`config.mk`:
```
export PLATFORM = ihp-sg13g2
export DESIGN_NAME = uart_tx_ctrl
export DESIGN_NICKNAME = d
export VERILOG_FILES = /design/src/rtl/uart_tx_ctrl.sv
export SDC_FILE = /design/constraint.sdc
export NUM_CORES = 1
export LEC_CHECK = 0
export CORE_UTILIZATION = 34
export DETAILED_ROUTE_END_ITERATION = 12
export DONT_BUFFER_PORTS = 1
export HOLD_SLACK_MARGIN = 0.03
export PLACE_DENSITY = 0.46
export SKIP_CTS_REPAIR_TIMING = 1
export SYNTH_ARGS = -nofsm -noshare
export SYNTH_HDL_FRONTEND = slang
export SYNTH_SLANG_ARGS = --single-unit
```
`constraint.sdc`:
```
create_clock -name CLK -period 2.4 [get_ports CLK]
set_input_delay 0.36 -clock CLK [delete_from_list [all_inputs] [get_ports CLK]]
set_output_delay 0.36 -clock CLK [all_outputs]
set_load 0.05 [all_outputs]
```
`src/rtl/uart_tx_ctrl.sv`:
```
// UART TX frame sequencer: latches a byte and steps the registered TX mux select through start/data/parity/stop.
// Latency: DATA_VALID in IDLE at edge N gives MUX_SEL=00 after edge N; DATA_VALID is only honoured in IDLE/STOP, so hold it until BUSY rises.
module uart_tx_ctrl #(
  parameter int DATA_WIDTH = 8
) (
  input  logic                  CLK,
  input  logic                  RST,
  input  logic [DATA_WIDTH-1:0] P_DATA,
  input  logic                  DATA_VALID,
  input  logic                  PAR_EN,
  input  logic                  PAR_TYP,
  output logic [1:0]            MUX_SEL,
  output logic                  SER_DATA,
  output logic                  PAR_BIT,
  output logic                  BUSY
);

  localparam int CNT_W = (DATA_WIDTH > 1) ? $clog2(DATA_WIDTH) : 1;
  localparam logic [CNT_W-1:0] LAST_BIT = CNT_W'(DATA_WIDTH - 1);

  localparam logic [1:0] SEL_START  = 2'b00;
  localparam logic [1:0] SEL_STOP   = 2'b01;
  localparam logic [1:0] SEL_DATA   = 2'b10;
  localparam logic [1:0] SEL_PARITY = 2'b11;

  typedef enum logic [2:0] {
    IDLE   = 3'd0,
    START  = 3'd1,
    DATA   = 3'd2,
    PARITY = 3'd3,
    STOP   = 3'd4
  } state_t;

  // Everything a frame needs, captured together so mid-frame input changes cannot leak in.
  typedef struct packed {
    logic [DATA_WIDTH-1:0] data;
    logic                  par_en;
    logic                  par_typ;
  } frame_cfg_t;

  state_t           state;
  state_t           state_nxt;
  frame_cfg_t       cfg_q;
  logic [CNT_W-1:0] bit_cnt;
  logic             load;

  assign load = DATA_VALID && ((state == IDLE) || (state == STOP));

  always_ff @(posedge CLK) begin
    if (RST) begin
      state   <= IDLE;
      cfg_q   <= '0;
      bit_cnt <= '0;
    end else begin
      state <= state_nxt;
      if (load) begin
        cfg_q   <= '{data: P_DATA, par_en: PAR_EN, par_typ: PAR_TYP};
        bit_cnt <= '0;
      end else if ((state == DATA) && (bit_cnt != LAST_BIT)) begin
        bit_cnt <= bit_cnt + 1'b1;
      end
    end
  end

  always_comb begin
    state_nxt = state;
    case (state)
      IDLE:    if (DATA_VALID) state_nxt = START;
      START:   state_nxt = DATA;
      DATA: begin
        if (bit_cnt == LAST_BIT) state_nxt = cfg_q.par_en ? PARITY : STOP;
      end
      PARITY:  state_nxt = STOP;
      STOP:    state_nxt = DATA_VALID ? START : IDLE;
      default: state_nxt = IDLE;
    endcase
  end

  always_comb begin
    MUX_SEL = SEL_STOP;
    BUSY    = 1'b1;
    case (state)
      IDLE:    BUSY    = 1'b0;
      START:   MUX_SEL = SEL_START;
      DATA:    MUX_SEL = SEL_DATA;
      PARITY:  MUX_SEL = SEL_PARITY;
      STOP:    MUX_SEL = SEL_STOP;
      default: BUSY    = 1'b0;
    endcase
  end

  // Both bits come straight from the latches, so they are defined in every state.
  assign SER_DATA = cfg_q.data[bit_cnt];
  assign PAR_BIT  = (^cfg_q.data) ^ cfg_q.par_typ;

endmodule

```
# Yosys cells after proc, flatten, opt, wreduce, memory -nomap -nowiden
# Cells that the tools add are included.
[op_classes]
n_addsub = 1
n_lt_le_gt_ge = 1
n_eq_ne = 8
muxes = 9
n_bitwise = 1
reduce_logical = 8
[ops]
columns = ["operator", "count"]
rows = [
  ["case mux 3 bit (5 select lines)", 1],
  ["2-to-1 mux 3 bit", 3],
  ["XOR reduction 8 bit", 1],
  ["equality test 3 x 2 -> 1 bit, second input constant", 2],
  ["equality test 3 bit, second input constant", 2],
  ["case mux 2 bit (3 select lines)", 1],
  ["< comparator 3 x 4 -> 1 bit, second input constant", 1],
  ["OR reduction 4 bit", 1],
  ["adder 3 x 1 -> 3 bit, second input constant", 1],
  ["binary-select mux 1 bit (select 3 bit)", 1],
  ["equality test 3 x 1 -> 1 bit, second input constant", 1],
  ["logical NOT 3 bit", 1],
  ["2-to-1 mux 1 bit", 3],
  ["!= test 3 bit, second input constant", 1],
  ["logical AND 1 bit", 2],
  ["!= test 2 x 1 -> 1 bit, second input constant", 1],
  ["!= test 2 bit, second input constant", 1],
  ["AND reduction 2 bit", 1],
  ["OR reduction 2 bit", 1],
  ["logical OR 1 bit", 1],
  ["bitwise XOR 1 bit", 1],
]
[word_totals]
ff_bits = 16
out_inout_bits = 5
wordCells = 33

# Longest topological paths before layout
# Gate-level depths: netlist of run 1.
[logic_depth]
word_depth = 4
depth_mapped = 5

# Worst setup path after synthesis of run 1
# OpenSTA, ideal clock, no wires.
[synth_timing]
path_kind = "reg-to-output"
from = "register cfg_q[7] (netlist name)"
to = "output PAR_BIT"
arrival_ns = 0.866
setup_slack_ns = 1.174
stages_incl_launch_ff = 5
n_path_buf = 0
path_cell_list = "dfrbpq_1 > xnor2_1 > xnor2_1 > xnor2_1 > xnor2_1"
[synth_between]
elab_chain_len = 2
[synth_rtl]
columns = ["item", "line_no", "text"]
rows = [
  ["start, declared", "43", "frame_cfg_t cfg_q;"],
  ["start signal, assigned", "57", "cfg_q <= '{data: P_DATA, par_en: PAR_EN, par_typ: PAR_TYP};"],
  ["XOR reduction 8 bit", "94", "assign PAR_BIT = (^cfg_q.data) ^ cfg_q.par_typ;"],
  ["bitwise XOR 1 bit", "94", ""],
  ["end, declared", "14", "output logic PAR_BIT,"],
]
# Every way passes these cells.

# Final worst setup path of run 1
[layout_timing]
from = "register cfg_q[5] (netlist name)"
to = "output PAR_BIT"
# The elaborated chain is that of the path after synthesis.

==> results.yml, run 1 <==
run_status:
  status: "finished clean"
global_route:
  grt_overflow_total: 0
  grt_most_used_layer: "Metal2"
  grt_pass1_wl_um: 4510
  gr-usage-metal3_pct: 7.02
  grt_usage_pct: 3.89
  antenna_found_initial: 0
  grt_pass1_vias: 727
  use_metal4_pct: 0
  grtUsagemetal2_pct: 8.67
  grt_max_degree: 15
clock_tree:
  clock_sinks: 16
  htreeDepth: 2
  path_clk_slew_ns: 0.04
  insertion_delay_ns: 0.18
  cts_buffer_depth: 2
  cts_tree: "done"
  numCtsBuffers: 5
  cts-root-buf: "buf_4"
yosys:
  yosys.area_share.simple_pct: 22.6
  ys.flop_type: "dfrbpq_1"
  synthTopCellsByArea: "dfrbpq_1 (45%), a21oi_2 (7.6%), nand2_2 (6.3%)"
  syn-cell-area_um2: 1720
  synthCells: 96
  synth_compound_area_share_pct: 13.7
  yosys_warnings: 1
  netlist.area_leader.share_pct: 45.5
  ys_seq_area_share_pct: 45.5
  synth-xor-area-share_pct: 7.58
  synth_cell_types: 28
  synth_comb_area_leader: "simple AND/OR/NAND/NOR gates"
  syn_avg_cell_area_um2: 18.0
  synth_area_leader_cell: "dfrbpq_1"
  synth.area.mux_share_pct: 5.47
  ys_seq_elements: 16
worst_setup_path:
  ff2ff_path_depth: 5
  worstPathArrival_ns: 1.12
  path_class: "reg -> out"
  cp_num_cells: 4
  worstReg2RegEnd: "cfg_q[8]$_SDFFE_PP0P_"
  worst_path_most_repeated_cell: "xnor2_1"
  r2r-start: "state[0]$_SDFFE_PP0P_"
  crit_start: "cfg_q[5]$_SDFFE_PP0P_"
  endpoint: "PAR_BIT"
  crit_path_max_incr_delay_ns: 0.39
  path_buf_inv: 0
  cp_max_fo: 3
  cp.required_ns: 2.04
  rrSetupSlack_ns: 1.30
  critPathCaptureType: "output port"
  crit_path_top_delay_cell: "xnor2_1"
  crit_path_start_kind: "flip-flop"
  crit_family: "XOR/XNOR gates"
  critical_path.cell_chain: "xnor2_1 -> xnor2_1 -> xnor2_1 -> xnor2_1"
timing:
  setup_tns_ns: 0
  period_minus_slack_ns: 1.48
  finalWorstSetupSlack_ns: 0.924
  drv_fanout: 0
  slew_violations: 0
  max_freq_mhz: 677
  fin_skew_ns: 0.00156
  slew_headroom_pct: 82.0
  post-route-period-util_pct: 61.5
  tightestPinTransition_ns: 0.451
  rsz0062_at_grt: "no"
  hold_viol: 0
  setup_viol_count_final: 0
  holdWs_ns: 0.225
hold_path:
  hp-class: "in -> reg"
final_layout:
  fillers: 315
  drive_gt1_share_pct: 25.2
  stdcell_count: 115
  seqCellArea_um2: 784
  multi_input_area_um2: 851
  final_cell_mix: "dfrbpq_1 (16), tiehi (16), nand2_1 (11)"
  num_antenna_cells: 0
  syn_to_final_growth_pct: 8.21
  nNetsFinal: 130
pwr:
  p_leak_nw: 188
  ir_drop_mv: 1.42
  combPwrFrac_pct: 21.9
  power_frac_clock_pct: 19.8
  p_seq_share_pct: 58.3
  p_int_uw: 519
  p_per_area_nw_per_um2: 377
  p_sw_share_pct: 26.1
  switchingPower_uw: 183
placement:
  dpl.cell_count: 110
  dp_slack_ns: 1.11
  gp_congestion: 0.470
  io_buffers: 0
  dp_hpwl_um: 2120
floorplan:
  rows: 18
  die_x_um: 106
  tapCellCount: 0
  ios: 18
  start_util_pct: 35.9
  die_height_um: 106
  die_area_um2: 11300
  core-area_um2: 4800
detailed_routing:
  vias: 647
  wl_per_cell_um: 23.7
  wl_um: 2730
  drc: 0
  dr.pass1.iters: 4
  drt_iter0_markers: 14
  via_per_inst: 5.63
  ant_nets: 0
run:
  maxCapViolCount: 0
## worst register-to-register path, stage by stage, from the launching register on
cell and delay [ns]:
dfrbpq_1 0.26, nor2_2 0.18, and2_2 0.22, buf_1 0.19, nand2_2 0.09, a21oi_2 0.06
## cell families (layout without fill, tap and decap cells)
kind of cell,Yosys count,in the layout
AO/OA/AOI/OAI,19,19
XOR/XNOR,9,9
buffers and inverters,8,12
flip-flops,16,16
multiplexers,3,3
other,1,16
AND/OR/NAND/NOR,40,40
## flip-flops by register name, summed over array words and instances (netlist names)
| name | count |
|---|---|
| cfg_q | 10 |
| state | 3 |
| bit_cnt | 3 |
## power by group through the flow
stage / Clock [mW] / Combinational (mW) / Sequential (mW)
3_5_place_dp: 0 / 0.157 / 0.414
5_1_grt: 0.154 / 0.169 / 0.412
4_1_cts: 0.144 / 0.157 / 0.410
2_1_floorplan: 0 / 0.149 / 0.407
6_report: 0.139 / 0.154 / 0.410
3_3_place_gp: 0 / 0.157 / 0.413
## Yosys cell counts, types with 2 or more instances
cell type  number
dfrbpq_1       16
nand2_1        11
nand2_2        10
a21oi_2         9
xnor2_1         7
a21oi_1         6
inv_1           5
nand2b_1        5
a221oi_1        2
buf_8           2
mux4_1          2
nor2_1          2
nor2_2          2
nor3_1          2
xor2_1          2
## metal layers
metal,wire [µm],vias up
Metal4,4,0
Metal5,0,-
Metal2,1360,284
Metal1,-,361
Metal3,1360,2
## area by class of cell
type / instances / area share (%)
multi-input combinational: 71 / 45.6
inverter: 5 / 1.46
timing repair buffer: 2 / 0.778
clock buffer: 5 / 3.89
tie: 16 / 6.23
sequential: 16 / 42.0
## how the worst min path moves through the flow
stage | startpoint | cells after the start | slack, ns | end
after floorplan | cfg_q[0]$_SDFFE_PP0P_ | 2 | 0.29 | cfg_q[0]$_SDFFE_PP0P_
after global placement | cfg_q[0]$_SDFFE_PP0P_ | 2 | 0.30 | cfg_q[0]$_SDFFE_PP0P_
after detailed placement | cfg_q[0]$_SDFFE_PP0P_ | 2 | 0.30 | cfg_q[0]$_SDFFE_PP0P_
after CTS | RST | 1 | 0.22 | cfg_q[0]$_SDFFE_PP0P_
after global routing | RST | 1 | 0.22 | cfg_q[4]$_SDFFE_PP0P_
final | RST | 1 | 0.22 | cfg_q[5]$_SDFFE_PP0P_
## metrics by stage
step,area (µm²),util (%),power (mW)
after floorplan,1830,-,0.556
after CTS,1870,38.9,0.711
final,1870,38.9,0.703
after detailed placement,1790,37.3,0.571
after global placement,1790,37.3,0.570
after global routing,1870,38.9,0.736
No activity file was read; power rests on OpenSTA's default activity.
==> inputs of run 2 (changes only) <==
- ABC_AREA: not set -> 1
- clock period: 2.4 -> 1.43 ns (I/O delays scaled with it)
==> run 2 against run 1 <==
Net effect: synthesized cell count rose by 21%; sequential power up 98%; register-to-register slack worse by 0.92 ns; worst hold slack worse by 0.14 ns; power increased by 130%; sequential share of layout area grew 0.71 points; clock-buffer cell count did not move; die area decreased by 2.8%; clock skew up 0.0032 ns; synthesized area fell by 4.1%; combinational power increased to 3.9 times the previous value; critical endpoint unchanged.
==> results.yml, run 2 <==
run_status:
  status: "finished clean"
timing:
  period_minus_slack_ns: 1.28
  drv_fanout: 0
  slew_headroom_pct: 88.2
  tightestPinTransition_ns: 0.297
  holdWs_ns: 0.0804
  setup_viol_count_final: 0
  rsz0062_at_grt: "no"
  max_freq_mhz: 782
  fin_skew_ns: 0.00478
  slew_violations: 0
  hold_viol: 0
  setup_tns_ns: 0
  post-route-period-util_pct: 89.5
floorplan:
  rows: 18
  die_x_um: 105
  core-area_um2: 4700
  ios: 18
  tapCellCount: 0
  start_util_pct: 35.1
  die_height_um: 105
  die_area_um2: 11000
final_layout:
  largest_register_ffs: 10
  final_common_cell: "inv_1"
  num_antenna_cells: 0
  final_cell_mix: "inv_1 (18), a21oi_1 (16), dfrbpq_1 (16), tiehi (16), nand2_1 (15)"
  syn_to_final_growth_pct: 11.0
  drive_gt1_share_pct: 7.86
  stdcell_count: 140
  nNetsFinal: 155
  top_register: "cfg_q"
  largestRegisters: "cfg_q: 10 flops, bit_cnt: 3 flops, state: 3 flops"
pwr:
  switchingPower_uw: 585
  p_seq_share_pct: 51.2
  power_frac_clock_pct: 10.6
  p_int_mw: 1.00
  p_leak_nw: 181
  combPwrFrac_pct: 38.3
  p_per_area_nw_per_um2: 866
  p_sw_share_pct: 36.8
  ir_drop_mv: 4.02
  design_power_total_mw: 1.59
detailed_routing:
  wl_per_cell_um: 19.4
  wl_um: 2710
  vias: 737
  via_per_inst: 5.26
  drc: 0
  dr.pass1.iters: 2
  ant_nets: 0
  drt_iter0_markers: 21
placement:
  gp_congestion: 0.492
  dpl.cell_count: 135
  io_buffers: 0
  dp_hpwl_um: 2220
yosys:
  synth_area_leader_cell: "dfrbpq_1"
  syn-cell-area_um2: 1650
  synth_most_common_cell: "inv_1"
  ys.flop_type: "dfrbpq_1"
  synthCells: 116
  syn_avg_cell_area_um2: 14.2
  synth_cell_types: 20
  synthTopCellsByCount: "inv_1 (18), a21oi_1 (16), dfrbpq_1 (16), nand2_1 (15), o21ai_1 (14)"
  netlist.area_leader.share_pct: 47.4
  ys_seq_elements: 16
  synthTopCellsByArea: "dfrbpq_1 (47%), a21oi_1 (8.8%), o21ai_1 (7.7%)"
  yosys_warnings: 1
  ys_seq_area_share_pct: 47.4
clock_tree:
  path_clk_slew_ns: 0.05
  clock_sinks: 16
  numCtsBuffers: 5
  cts-root-buf: "buf_2"
  cts_tree: "done"
  insertion_delay_ns: 0.19
  htreeDepth: 2
  cts_buffer_depth: 2
worst_setup_path:
  worstPathArrival_ns: 1.06
  critPathCaptureType: "output port"
  crit_path_start_kind: "flip-flop"
  path_class: "reg -> out"
  cp.required_ns: 1.22
  cp_max_fo: 4
global_route:
  grt_usage_pct: 4.07
  grt_pass1_vias: 806
  antenna_found_initial: 0
  grt_pass1_wl_um: 4620
  grt_max_degree: 9
  grt_overflow_total: 0
hold_path:
  hp-class: "in -> reg"
run:
  maxCapViolCount: 0
## run 2: cell types whose count changed after synthesis, sizes merged, moves of 2 or more
cell | previous run | this run
mux4 | 2 | 0
nand3 | 1 | 6
nand2 | 21 | 16
nand2b | 6 | 1
a221oi | 2 | 0
o21ai | 1 | 14
nor3 | 3 | 7
inv | 5 | 19
nor2 | 4 | 7
## run 2: critical path, cell delays in order (launching register included)
cell,delay [ns]
dfrbpq_1,0.24
xor2_1,0.13
nand2_1,0.09
nand2_1,0.05
nand2b_1,0.07
nand3_1,0.05
nand2_1,0.26
## run 2: power by group through the flow
stage / clock (mW) / combinational [mW] / sequential [mW]
2_1_floorplan: 0 / 0.516 / 0.809
3_3_place_gp: 0 / 0.617 / 0.823
3_5_place_dp: 0 / 0.618 / 0.823
4_1_cts: 0.177 / 0.621 / 0.814
5_1_grt: 0.199 / 0.687 / 0.821
6_report: 0.168 / 0.608 / 0.813
## run 2: metrics by stage
step / instance area, µm² / util (%) / setup WS [ns]
after floorplan: 1760 / - / 0.428
after global placement: 1790 / 38.0 / 0.365
after detailed placement: 1790 / 38.0 / 0.336
after CTS: 1830 / 39.0 / 0.114
after global routing: 1830 / 39.0 / 0.0160
final: 1830 / 39.0 / 0.151
## run 2: final timing paths
kind | start | endpoint | slack [ns] | cells past startpoint
min reg2reg | cfg_q[0]$_SDFFE_PP0P_ | cfg_q[0]$_SDFFE_PP0P_ | 0.30 | 2
max reg2reg | state[0]$_SDFFE_PP0P_ | bit_cnt[0]$_SDFFE_PP0P_ | 0.38 | 5
max | cfg_q[5]$_SDFFE_PP0P_ | PAR_BIT | 0.15 | 6
min | RST | state[1]$_SDFFE_PP0P_ | 0.08 | 1
## run 2: cell type report
| cell class | instances | area, µm² |
|---|---|---|
| flip-flops and latches | 16 | 784 |
| inverters | 19 | 109 |
| tie cells | 16 | 116 |
| repair buffers | 7 | 50.8 |
| clock buffers | 5 | 45.4 |
| fillers | 319 | 2870 |
| multi-input cells | 77 | 729 |
## run 2: logic make-up (layout without fill, tap and decap cells)
family                    Yosys count  count (layout)  synth area share [%]
and+or+nand+nor                    39              39                  20.6
DFF                                16              16                  47.4
buffers and inverters              22              31                  8.01
AOI/OAI and AO/OA                  30              30                  16.5
other                               1              16                 0.439
xor gates and xnor gates            8               8                  7.03
## run 2: routing by layer
metal / global-route usage [%] / wire length (µm)
Metal2: 9.52 / 1370
Metal3: 7.05 / 1320
Metal5: 0 / 0
Metal4: 0 / 16
